## config.mk

```make
export PLATFORM = ihp-sg13g2
export DESIGN_NAME = pwm_duty_capture
export DESIGN_NICKNAME = d
export VERILOG_FILES = /design/src/rtl/pwm_duty_capture.sv
export SDC_FILE = /design/constraint.sdc
export NUM_CORES = 1
export LEC_CHECK = 0
export ABC_CLOCK_PERIOD_IN_PS = 3300
export BUFFER_PORTS_ARGS = -buffer_cell sg13g2_buf_4
export CORE_MARGIN = 24
export CORE_UTILIZATION = 60
export CTS_BUF_LIST = sg13g2_buf_2
export DETAILED_ROUTE_END_ITERATION = 6
export PLACE_DENSITY_LB_ADDON = 0.3
export SKIP_CTS_REPAIR_TIMING = 1
export SLEW_MARGIN = 20
export SYNTH_ARGS = -nofsm -noshare
export SYNTH_HDL_FRONTEND = slang
export SYNTH_SLANG_ARGS = --single-unit
export TNS_END_PERCENT = 30
```

## constraint.sdc

```tcl
create_clock -name clk -period 3.3 [get_ports clk]
set_input_delay 0.825 -clock clk [delete_from_list [all_inputs] [get_ports clk]]
set_output_delay 0.825 -clock clk [all_outputs]
set_load 0.01 [all_outputs]
```

## src/rtl/pwm_duty_capture.sv

```systemverilog
// PWM receive-side capture: measures high time and rising-to-rising period of a
// synchronized PWM input, and flags a line stuck high or low.
//
// state | meaning
// ------+---------------------------------------------------------------
// IDLE  | waiting for the first rising edge; no measurement in progress
// HIGH  | line high since last rise; acc counts high time
// LOW   | line low after a fall; acc keeps counting towards full period
module pwm_duty_capture #(
    parameter int CNT_W       = 16,
    parameter int SYNC_STAGES = 2
) (
    input  logic             clk,
    input  logic             rst,
    input  logic             ena,
    input  logic             pwm_in,
    output logic [CNT_W-1:0] high_cnt,
    output logic [CNT_W-1:0] period_cnt,
    output logic             meas_valid,
    output logic             stuck_hi,
    output logic             stuck_lo
);

    typedef enum logic [1:0] {
        IDLE = 2'd0,
        HIGH = 2'd1,
        LOW  = 2'd2
    } state_t;

    localparam logic [CNT_W-1:0] ACC_MAX = '1;
    localparam logic [CNT_W-1:0] ACC_ONE = {{(CNT_W-1){1'b0}}, 1'b1};

    logic [SYNC_STAGES-1:0] sync_q;
    logic                   s_prev;
    logic                   s;
    logic                   rise;
    logic                   fall;
    logic                   acc_sat;
    logic [CNT_W-1:0]       acc;
    logic [CNT_W-1:0]       hi_len;
    state_t                 state;

    // The synchronizer and edge register run regardless of ena so that
    // re-enabling never sees a stale edge.
    always_ff @(posedge clk or posedge rst) begin
        if (rst) begin
            sync_q <= '0;
            s_prev <= 1'b0;
        end else begin
            sync_q <= {sync_q[SYNC_STAGES-2:0], pwm_in};
            s_prev <= sync_q[SYNC_STAGES-1];
        end
    end

    assign s       = sync_q[SYNC_STAGES-1];
    assign rise    = s & ~s_prev;
    assign fall    = ~s & s_prev;
    assign acc_sat = (acc == ACC_MAX);

    always_ff @(posedge clk or posedge rst) begin
        if (rst) begin
            state      <= IDLE;
            acc        <= '0;
            hi_len     <= '0;
            high_cnt   <= '0;
            period_cnt <= '0;
            meas_valid <= 1'b0;
            stuck_hi   <= 1'b0;
            stuck_lo   <= 1'b0;
        end else if (!ena) begin
            state      <= IDLE;
            acc        <= '0;
            hi_len     <= '0;
            meas_valid <= 1'b0;
            stuck_hi   <= 1'b0;
            stuck_lo   <= 1'b0;
        end else begin
            meas_valid <= 1'b0;

            if (rise) begin
                acc <= ACC_ONE;
            end else if (!acc_sat) begin
                acc <= acc + ACC_ONE;
            end

            if (rise || fall) begin
                stuck_hi <= 1'b0;
                stuck_lo <= 1'b0;
            end

            // An edge in the saturating cycle takes priority over the stuck exit.
            case (state)
                IDLE: begin
                    if (rise) state <= HIGH;
                end
                HIGH: begin
                    if (fall) begin
                        state  <= LOW;
                        hi_len <= acc;
                    end else if (acc_sat) begin
                        stuck_hi <= 1'b1;
                        state    <= IDLE;
                    end
                end
                LOW: begin
                    if (rise) begin
                        state      <= HIGH;
                        high_cnt   <= hi_len;
                        period_cnt <= acc;
                        meas_valid <= 1'b1;
                    end else if (acc_sat) begin
                        stuck_lo <= 1'b1;
                        state    <= IDLE;
                    end
                end
                default: state <= IDLE;
            endcase
        end
    end

endmodule

```

### Word-level counts from Yosys, hierarchy flattened

Cells that the tools add are included.
W data, S select, Z words.

| storage, ports and cells | value |
|---|---|
| bits in registers | 72 |
| bits of input ports | 4 |

| cells by class | value |
|---|---|
| add/subtract/negate cells | 1 |
| equality and inequality tests | 7 |
| mux-type cells | 25 |
| bitwise logic cells | 4 |
| reduce and logical (&&, ||, !) cells | 4 |

Operator list:

| cell | number |
|---|---|
| $mux W16 | 6 |
| $add A16 B1 Y16 const B | 1 |
| $eq A16 B16 Y1 const B | 1 |
| $mux W1 | 13 |
| $mux W2 | 5 |
| $ne A3 B3 Y1 const B | 2 |
| $pmux W2 S3 | 1 |
| $ne A2 B1 Y1 const B | 2 |
| $reduce_and A3 Y1 | 1 |
| $and A1 B1 Y1 | 2 |
| $eq A2 B1 Y1 const B | 1 |
| $eq A2 B2 Y1 const B | 1 |
| $logic_not A2 Y1 | 1 |
| $not A1 Y1 | 2 |
| $reduce_and A2 Y1 | 1 |
| $logic_or A1 B1 Y1 | 1 |

### Logic depth before layout (Yosys ltp)

Gate-level depths: netlist (run 1).

| depth | value |
|---|---|
| depth after elaboration | 8 |
| mapped depth | 6 |
| depth with buffers taken out | 4 |

### Least setup slack after synthesis (run 1)

OpenSTA, ideal clock, no wires.

| timing | value |
|---|---|
| path type | input port to flip-flop |
| start point | in ena |
| end point | reg period_cnt[14] |
| setup time | 0.123 ns |
| arrival time | 1.396 ns |
| data required time | 3.177 ns |
| slack | 1.781 ns |
| stages on the path | 4 |
| buffers on the path | 2 |
| cells stage by stage | and3_1 -> buf_1 -> buf_2 -> mux2_2 |

| between the ends | value |
|---|---|
| cells in the longest elaborated chain, start to end | 1 |

Ends and longest elaborated chain:

| what | RTL line | text |
|---|---|---|
| from (decl) | 15 | `input logic ena,` |
| $reduce_and A3 Y1 (no source line) | - |  |
| to (signal assigned) | 66 | `period_cnt <= '0;` |
| to (signal assigned) | 109 | `period_cnt <= acc;` |
| to (decl) | 18 | `output logic [CNT_W-1:0] period_cnt,` |

Every way passes these cells.
A chain may end at the register's enable or synchronous reset.

### Final worst setup path (run 1)

| timing | value |
|---|---|
| start point | in ena |
| end point | reg high_cnt[14] |

| between the ends | value |
|---|---|
| cells in the longest elaborated chain, start to end | 1 |

Ends and longest elaborated chain:

| what | RTL line | text |
|---|---|---|
| $reduce_and A3 Y1 (no source line) | - |  |
| to (signal assigned) | 108 | `high_cnt <= hi_len;` |
| to (decl) | 17 | `output logic [CNT_W-1:0] high_cnt,` |

Every way passes these cells.

==> results by group, run 1 <==
Critical path
  – WP data required: 3500 ps
  – CP Launch Type: input pin
  – Worst Setup Path Type: in2reg
  – Crit end category: register
  – Maximum fanout along the worst path: 8
  – R2R setup slack: 1760 ps
  – CP arrival: 1830 ps

Synthesis
  – Post-Syn Instances: 257
  – FF+latch count, synth: 72
  – Synth warnings: 1
  – Avg Cell Area, Syn: 21.3 µm²
  – Unique cell type count in the Yosys netlist: 27
  – Area leader, netlist: dfrbpq_1
  – Ys flop type: dfrbpq_1
  – Synthesized area: 5460 µm²
  – Share of the synthesized area in the top cell type: 0.645
  – Top cells by area, synth: dfrbpq_1, mux2_1, a21oi_1
  – Register area share after synthesis: 0.645
  – Syn Nets: 261

Routing
  – Via density: 6.37
  – Initial DRC count: 216
  – 1st-pass router iterations: 4
  – Metal4 wire length: 272 µm
  – Metal3 WL: 3830 µm
  – Post-DRT Antenna Nets: 0
  – Residual DRC: 0
  – Max Used Layer: Metal4
  – Detailed Route WL: 8620 µm
  – Via count: 2089
  – WL Metal2: 4510 µm
  – WL/cell: 26.3 µm

Floorplanning
  – Chip height: 143 µm
  – Site Rows: 24
  – DIE AREA: 20600 µm²
  – Starting Density: 0.634
  – Core Box Area: 8620 µm²
  – N_taps: 0
  – Die W: 143 µm
  – IO Pins: 39

Min path
  – Worst hold path type: reg2reg

Global route
  – Initial antenna violation count: 0
  – Global route overflow: 0
  – First-pass GRT wire length: 14100 µm
  – Largest net degree at the start of global routing: 17
  – Vias in the first global route: 2100
  – Total GRT Usage: 0.0631

Timing
  – Hold Fails Final Rpt: 0
  – Final TNS setup: 0 ps
  – Fin crit period: 1630 ps
  – Slew @ Worst Pin: 409 ps
  – Max-fanout violation count: 1
  – Fmax: 615 MHz
  – Skew final: 8.24 ps
  – Final WS setup: 1670 ps
  – RSZ-0062 raised after global routing: false
  – Final worst-path cycle share: 0.493
  – Max transition margin: 0.837
  – Final setup violation count: 0
  – Max-slew violations: 0

Finish
  – Final #Nets: 326
  – Layout cell share with drive strength beyond 1: 0.177
  – Synthesis-to-layout area growth: 14.7%
  – Fill cells: 376
  – Register area: 3530 µm²
  – Inserted Diodes: 0
  – Area of the multi-input gates: 1790 µm²

Placed design
  – Final Wtd Congestion: 0.468
  – Dpl hpwl: 6390 µm
  – Setup slack after placement: 1340 ps
  – IO buf count: 38

Clock tree
  – Clk buf depth: 2
  – Sink Count: 72
  – Root Driver: buf_2
  – Clock Pin Slew Worst Setup and Hold Paths: 60 ps
  – Worst-Skew Late Latency: 320 ps
  – TritonCTS Buffers: 17
  – H-tree level count: 4
  – CTS tree: done

Run status
  – Failing checks: max-fanout violations
  – Status: finished, violations left

Flow run
  – Max capacitance violation total: 0

Pwr
  – P_leak: 184 nW
  – Power Dens Cells: 241 nW/µm²
  – Max IR drop VDD: 1.48 mV
report_power, final:
part / switching (W) / internal (W)
Clock: 0.000184 / 0.000107
Sequential: 0.00000489 / 0.00118
Combinational: 0.0000230 / 0.0000135
Total: 0.000212 / 0.00130
cell usage in the layout, fill, tap and decap left out, drive strengths merged:
cell type,instances
and3,3
o21ai,8
nand2b,19
and2,3
nor2b,4
or4,1
nand3b,1
or3,2
nand2,22
and4,2
nor4,3
nor2,11
buf,76
a21oi,31
a221oi,1
or2,2
inv,16
mux2,32
dfrbpq,72
nor3,8
nand4,5
nand3,4
a22oi,2
cell type report:
| cell class | instances | share of cell area |
|---|---|---|
| Sequential cell | 72 | 0.563 |
| Inverter | 8 | 0.00695 |
| Clock inverter | 8 | 0.00695 |
| Clock buffer | 17 | 0.0246 |
| Timing Repair Buffer | 59 | 0.112 |
| Multi-Input combinational cell | 164 | 0.286 |
registers in the layout, summed over array words and instances (netlist names):
register / cells
meas_valid: 1
sync_q: 2
s_prev: 1
stuck_hi: 1
state: 2
period_cnt: 16
stuck_lo: 1
hi_len: 16
high_cnt: 16
acc: 16
synthesized netlist by cell type, types with 3 or more instances:
library cell and instances:
dfrbpq_1 72, a21oi_1 31, mux2_1 31, nand2_1 22, nand2b_1 19, nor2_1 11
buf_1 10, inv_1 8, nor3_1 8, o21ai_1 8, nand4_1 5, nand3_1 4
nor2b_1 4, and2_1 3, and3_1 3, buf_2 3
critical path, stage by stage:
cell and delay, ps:
buf_4 70, and3_1 230, buf_1 240, buf_1 240, mux2_1 210
worst paths after layout:
check,from,cells past startpoint,to
hold / removal,sync_q[0]$_DFF_PP0_,0,sync_q[1]$_DFF_PP0_
setup reg to reg,acc[1]$_DFFE_PP0P_,4,acc[10]$_DFFE_PP0P_
max in group asynchronous,rst,4,high_cnt[2]$_DFFE_PP0P_
min in group asynchronous,rst,2,high_cnt[8]$_DFFE_PP0P_
hold reg to reg,sync_q[0]$_DFF_PP0_,0,sync_q[1]$_DFF_PP0_
setup / recovery,ena,5,high_cnt[14]$_DFFE_PP0P_
logic make-up after synthesis:
group | synth area share
simple gates | 0.150
flops | 0.645
compound gates | 0.0714
mux | 0.107
buf+inv | 0.0262
routing by layer:
layer	global-route usage	up-vias
Metal5	0	-
Metal1	-	1083
Metal3	0.0956	46
Metal2	0.165	960
Metal4	0	0
through the flow:
step / hold slack (ps) / cells / util / total power [W] / cell area, µm²
after floorplan: 184 / 257 / - / 0.00123 / 5460
after global placement: 186 / 303 / 0.704 / 0.00124 / 6070
after detailed placement: 190 / 303 / 0.704 / 0.00124 / 6070
after CTS: 206 / 328 / 0.727 / 0.00152 / 6270
after global routing: 217 / 328 / 0.727 / 0.00156 / 6270
final: 203 / 328 / 0.727 / 0.00151 / 6270
No activity file was read; power rests on OpenSTA's default activity.
==> run 2: changes to the inputs <==
--- a/config.mk
+++ b/config.mk
@@ -5,10 +5,10 @@
 export SDC_FILE = /design/constraint.sdc
 export NUM_CORES = 1
 export LEC_CHECK = 0
-export ABC_CLOCK_PERIOD_IN_PS = 3300
+export ABC_CLOCK_PERIOD_IN_PS = 1340
 export BUFFER_PORTS_ARGS = -buffer_cell sg13g2_buf_4
 export CORE_MARGIN = 24
-export CORE_UTILIZATION = 60
+export CORE_UTILIZATION = 52
 export CTS_BUF_LIST = sg13g2_buf_2
 export DETAILED_ROUTE_END_ITERATION = 6
 export PLACE_DENSITY_LB_ADDON = 0.3
==> constraint.sdc (replaced) <==
create_clock -name clk -period 1.34 [get_ports clk]
set_input_delay 0.335 -clock clk [delete_from_list [all_inputs] [get_ports clk]]
set_output_delay 0.335 -clock clk [all_outputs]
set_load 0.01 [all_outputs]
==> run 2 against run 1 <==
The flow still finishes with violations (max-fanout violations). Clock skew grew 2.8 ps. Sequential cell count is the same. Total power grew 150%. Sequential share of layout area shrank 2.6 points. Cell count grew 7.6%. Highest routed layer unchanged.
==> results by group, run 2 (same netlist as run 1, synthesis figures left out) <==
Floorplanning
  – Core Box Area: 10000 µm²
  – Site Rows: 26
  – Die W: 151 µm
  – Starting Density: 0.544
  – N_taps: 0
  – IO Pins: 39
  – Chip height: 151 µm
  – DIE AREA: 22700 µm²

Timing
  – Hold Fails Final Rpt: 0
  – Max-fanout violation count: 1
  – Max-slew violations: 0
  – Skew final: 11.0 ps
  – Slew @ Worst Pin: 305 ps
  – Fin crit period: 1240 ps
  – RSZ-0062 raised after global routing: true
  – Max transition margin: 0.878
  – Final setup violation count: 0
  – Final WS setup: 103 ps
  – Fmax: 809 MHz
  – Final worst-path cycle share: 0.923

Global route
  – Initial antenna violation count: 0
  – Vias in the first global route: 2186
  – Global route overflow: 0
  – Total GRT Usage: 0.0581
  – First-pass GRT wire length: 14500 µm
  – Largest net degree at the start of global routing: 17

Placed design
  – IO buf count: 38
  – Dpl hpwl: 6870 µm
  – Setup slack after placement: 115 ps
  – Final Wtd Congestion: 0.477

Clock tree
  – Clock Pin Slew Worst Setup and Hold Paths: 60 ps
  – CTS tree: done
  – Worst-Skew Late Latency: 320 ps
  – Sink Count: 72
  – Clk buf depth: 2
  – Root Driver: buf_2
  – TritonCTS Buffers: 17
  – H-tree level count: 4

Pwr
  – Max IR drop VDD: 5.09 mV
  – Flop pwr share: 0.776
  – Clk pwr share: 0.195
  – P_leak: 254 nW
  – Sw Share: 0.144
  – P_sw: 0.000540 W
  – Power Dens Cells: 571 nW/µm²
  – Combinational Power Share: 0.029
  – Pint: 0.00321 W

Routing
  – Via count: 2204
  – Residual DRC: 0
  – Post-DRT Antenna Nets: 0
  – WL/cell: 25.5 µm
  – 1st-pass router iterations: 4
  – Initial DRC count: 173
  – Via density: 6.24
  – Detailed Route WL: 9000 µm

Flow run
  – Max capacitance violation total: 0

Finish
  – Layout cell share with drive strength beyond 1: 0.193
  – Most common cell after layout, fill and taps aside: dfrbpq_1
  – Final core utilization: 0.654
  – Final #Nets: 351
  – Commonest cells after routing, fill and taps aside: dfrbpq_1, buf_4, buf_1
  – Synthesis-to-layout area growth: 20.2%
  – Inserted Diodes: 0

Critical path
  – Maximum fanout along the worst path: 6
  – CP arrival: 1420 ps
  – Crit end category: register
  – Crit path cell chain: nand4_1, buf_1, or4_1, a221oi_1
  – WP data required: 1530 ps
  – Worst Setup Path Type: reg2reg
  – Crit-path max cell delay: 320 ps
  – Slowest-stage cell, CP: or4_1
  – CP Launch Type: register

Run status
  – Status: finished, violations left
  – Failing checks: max-fanout violations

Min path
  – Worst hold path type: in2reg
-- run 2: cell count changes in the layout (fill, tap and decap cells not counted) --
cell | before | now
inv_1 | 16 | 15
buf_2 | 17 | 18
nor3_1 | 8 | 6
buf_8 | 0 | 3
nor3_2 | 0 | 2
buf_16 | 0 | 1
buf_4 | 38 | 40
buf_1 | 21 | 39
inv_2 | 0 | 1
-- run 2: worst paths after layout --
kind	from	endpoint	slack, ps	depth (start not counted)
hold reg to reg	sync_q[0]$_DFF_PP0_	sync_q[1]$_DFF_PP0_	200	0
max in group asynchronous	rst	period_cnt[13]$_DFFE_PP0P_	720	4
hold / removal	pwm_in	sync_q[0]$_DFF_PP0_	100	1
setup reg to reg	acc[7]$_DFFE_PP0P_	acc[7]$_DFFE_PP0P_	100	4
min in group asynchronous	rst	acc[9]$_DFFE_PP0P_	320	3
setup / recovery	acc[7]$_DFFE_PP0P_	acc[7]$_DFFE_PP0P_	100	4
-- run 2: cell type report --
type,instances,area [µm²]
clock buffers,17,154
flip-flops and latches,72,3530
repair buffers,84,989
clock inverters,8,43.5
fillers,489,3480
inverters,8,45.4
multi-input cells,164,1810
-- run 2: metrics by stage --
step           instances  cell area, µm²  hold WS (ps)  total power, W  setup TNS (ps)
2_1_floorplan        257            5470           184         0.00302               0
3_3_place_gp         328            6360           185         0.00307               0
3_5_place_dp         328            6360           188         0.00307               0
4_1_cts              353            6550          82.4         0.00377               0
5_1_grt              353            6570          43.7         0.00387           -29.7
6_report             353            6570           102         0.00375               0
-- run 2: critical path, delay by kind of cell, from the launching register on --
family	cells	cell delay, ps
AOI/OAI and AO/OA	1	170
and+or+nand+nor	2	540
buffers and inverters	1	180
DFF	1	220
-- run 2: metal layers --
layer   global-route usage  wire length (µm)  vias up
Metal1                   -                 -     1134
Metal2               0.146              4540     1010
Metal3              0.0927              4140       60
Metal4                   0               313        0
Metal5                   0                 0        -
-- run 2: power groups by stage --
stage	clock, W	combinational [W]	sequential (W)
5_1_grt	0.000850	0.000122	0.00290
6_report	0.000731	0.000110	0.00291
2_1_floorplan	0	0.0000549	0.00296
4_1_cts	0.000757	0.000111	0.00291
3_3_place_gp	0	0.000108	0.00296
3_5_place_dp	0	0.000110	0.00296
==> run 3: changes to the inputs <==
--- a/config.mk
+++ b/config.mk
@@ -5,9 +5,10 @@
 export SDC_FILE = /design/constraint.sdc
 export NUM_CORES = 1
 export LEC_CHECK = 0
+export ABC_AREA = 1
 export ABC_CLOCK_PERIOD_IN_PS = 1340
 export BUFFER_PORTS_ARGS = -buffer_cell sg13g2_buf_4
-export CORE_MARGIN = 24
+export CORE_MARGIN = 20
 export CORE_UTILIZATION = 52
 export CTS_BUF_LIST = sg13g2_buf_2
 export DETAILED_ROUTE_END_ITERATION = 6
==> run 3 against run 2 <==
The run ends with max-fanout violations, negative setup slack unresolved. Critical path depth is 4 higher. Total power is 9.5% higher. Synthesized cell count is 9.3% higher. Combinational power grew to 2.8 times the previous value. Sequential cell count stayed put. Wire length is 1.3% higher. Die area is 12% lower. Cell count is 9.6% higher. Clock power is 1% lower.
==> results by group, run 3 <==
Placed design
  – Setup slack after placement: -74.9 ps
  – IO buf count: 38
  – Dpl hpwl: 6740 µm
  – Final Wtd Congestion: 0.472

Critical path
  – Reg-to-reg critical path endpoint: stuck_lo$_DFF_PP0_
  – Slowest-stage cell, CP: dfrbpq_1
  – CP Launch Point: acc[5]$_DFFE_PP0P_
  – FF-to-FF path depth: 8
  – Crit end category: register
  – Maximum fanout along the worst path: 6
  – R2R setup slack: -1 ps
  – Critical R2R Launch: acc[5]$_DFFE_PP0P_
  – CP most frequent cell: nor3_2
  – Crit-path max cell delay: 200 ps
  – WP data required: 1530 ps
  – Worst Setup Path Type: reg2reg
  – Crit path cell chain: inv_1, nor3_2, nand4_1, nor3_2, nand3_1, inv_2, nand2_2, a21oi_1
  – CP arrival: 1530 ps
  – CP Launch Type: register
  – CP Capture Point: stuck_lo$_DFF_PP0_

Floorplanning
  – Die W: 141 µm
  – DIE AREA: 20000 µm²
  – Chip height: 141 µm
  – Starting Density: 0.539
  – Core Box Area: 9910 µm²
  – IO Pins: 39
  – Site Rows: 26
  – N_taps: 0

Timing
  – Final WS setup: -1.07 ps
  – Hold Fails Final Rpt: 0
  – Final worst-path cycle share: 1.00
  – Final TNS setup: -1.07 ps
  – Fmax: 746 MHz
  – Slew @ Worst Pin: 223 ps
  – Fin crit period: 1340 ps
  – RSZ-0062 raised after global routing: true
  – Final setup violation count: 1
  – Max-fanout violation count: 1
  – Skew final: 9.70 ps
  – Max-slew violations: 0
  – Final hold slack: 102 ps
  – Max transition margin: 0.911

Routing
  – Post-DRT Antenna Nets: 0
  – Residual DRC: 0
  – 1st-pass router iterations: 4
  – Via count: 2191
  – Detailed Route WL: 9120 µm
  – Via density: 5.66
  – Initial DRC count: 90
  – WL/cell: 23.6 µm

Pwr
  – Sw Share: 0.158
  – Clk pwr share: 0.176
  – Pint: 0.00345 W
  – P_sw: 0.000650 W
  – Flop pwr share: 0.749
  – Tot Pwr: 0.00410 W
  – Power Dens Cells: 631 nW/µm²
  – P_leak: 248 nW
  – Max IR drop VDD: 6.90 mV
  – Combinational Power Share: 0.075

Synthesis
  – Avg Cell Area, Syn: 19.0 µm²
  – Post-Syn Instances: 281
  – Syn Nets: 285
  – Unique cell type count in the Yosys netlist: 19
  – Top cells by area, synth: dfrbpq_1, nand2_1, mux2_1
  – Top-count cell post-synth: dfrbpq_1
  – Ys flop type: dfrbpq_1
  – Most frequent cells after synthesis: dfrbpq_1, nand2_1, nor2_1
  – Synthesized area: 5340 µm²
  – FF+latch count, synth: 72
  – Register area share after synthesis: 0.660
  – Share of the synthesized area in the top cell type: 0.660
  – Area leader, netlist: dfrbpq_1
  – Synth warnings: 1

Global route
  – Global route overflow: 0
  – Initial antenna violation count: 0
  – Total GRT Usage: 0.0637
  – First-pass GRT wire length: 14200 µm
  – Largest net degree at the start of global routing: 17
  – Vias in the first global route: 2331

Clock tree
  – Worst-Skew Late Latency: 320 ps
  – H-tree level count: 4
  – Clock Pin Slew Worst Setup and Hold Paths: 60 ps
  – Clk buf depth: 2
  – CTS tree: done
  – Root Driver: buf_2
  – Sink Count: 72
  – TritonCTS Buffers: 17

Finish
  – Final #Nets: 385
  – Synthesis-to-layout area growth: 21.7%
  – Fill cells: 498
  – Most common cell after layout, fill and taps aside: dfrbpq_1
  – Final core utilization: 0.656
  – Commonest cells after routing, fill and taps aside: dfrbpq_1, nand2_1, inv_1, buf_4, buf_1
  – Inserted Diodes: 0
  – Layout cell share with drive strength beyond 1: 0.225

Flow run
  – Max capacitance violation total: 0

Min path
  – Worst hold path type: in2reg
  – Worst Hold Path Cells: 1

Run status
  – Failing checks: max-fanout violations, negative setup slack
  – Status: finished, violations left
[run 3: cell count changes in the layout (fill, tap and decap cells not counted), moves of 4 or more]
| cell | before | now |
|---|---|---|
| o21ai_1 | 8 | 24 |
| inv_1 | 15 | 38 |
| nand4_1 | 5 | 1 |
| nand3_1 | 4 | 8 |
| buf_2 | 18 | 31 |
| nor2_1 | 11 | 29 |
| mux2_1 | 31 | 16 |
| nand2_1 | 22 | 40 |
| nand2b_1 | 19 | 2 |
| nor2_2 | 0 | 5 |
| buf_1 | 39 | 34 |
[run 3: worst max-delay path, delay by kind of cell (launching register included)]
family / cells / cell delay [ps]
DFF: 1 / 200
and+or+nand+nor: 5 / 740
AOI/OAI and AO/OA: 1 / 70
buffers and inverters: 2 / 200
[run 3: worst min-delay path by stage]
| stage | slack, ps | startpoint | to |
|---|---|---|---|
| final | 100 | pwm_in | sync_q[0]$_DFF_PP0_ |
| after global routing | 40 | pwm_in | sync_q[0]$_DFF_PP0_ |
| after floorplan | 180 | sync_q[0]$_DFF_PP0_ | sync_q[1]$_DFF_PP0_ |
| after CTS | 80 | pwm_in | sync_q[0]$_DFF_PP0_ |
| after global placement | 190 | sync_q[0]$_DFF_PP0_ | sync_q[1]$_DFF_PP0_ |
| after detailed placement | 180 | sync_q[0]$_DFF_PP0_ | sync_q[1]$_DFF_PP0_ |
[run 3: metal layers]
metal | wire length, µm | vias to the layer above | GRT usage
Metal2 | 4890 | 984 | 0.158
Metal3 | 4060 | 29 | 0.103
Metal1 | - | 1178 | -
Metal5 | 0 | - | 0
Metal4 | 165 | 0 | 0
[run 3: area by class of cell]
class	count	area (µm²)	share of cell area
Sequential cell	72	3530	0.543
Multi-Input combinational cell	170	1620	0.250
Clock buffer	17	154	0.0237
Clock inverter	8	43.5	0.00670
Timing Repair Buffer	88	973	0.150
Inverter	32	178	0.0274
[run 3: power groups by stage]
stage / logic, W / registers (W) / clock network [W]
floorplan: 0.000101 / 0.00314 / 0
global placement: 0.000306 / 0.00312 / 0
detailed placement: 0.000309 / 0.00312 / 0
CTS: 0.000310 / 0.00308 / 0.000735
global route: 0.000337 / 0.00308 / 0.000819
finish: 0.000308 / 0.00308 / 0.000721
[run 3: cells by family (layout without fill, tap and decap cells)]
| family | after synthesis | count (layout) | share of synthesized area |
|---|---|---|---|
| xor gates and xnor gates | 1 | 1 | 0.00272 |
| buffers and inverters | 39 | 145 | 0.0425 |
| muxes | 16 | 16 | 0.0543 |
| and+or+nand+nor | 100 | 100 | 0.149 |
| AOI/OAI and AO/OA | 53 | 53 | 0.0907 |
| DFF | 72 | 72 | 0.660 |
[run 3: through the flow]
step | cell area [µm²] | std cells
4_1_cts | 6400 | 379
3_3_place_gp | 6200 | 353
5_1_grt | 6500 | 387
6_report | 6500 | 387
3_5_place_dp | 6200 | 354
2_1_floorplan | 5340 | 281
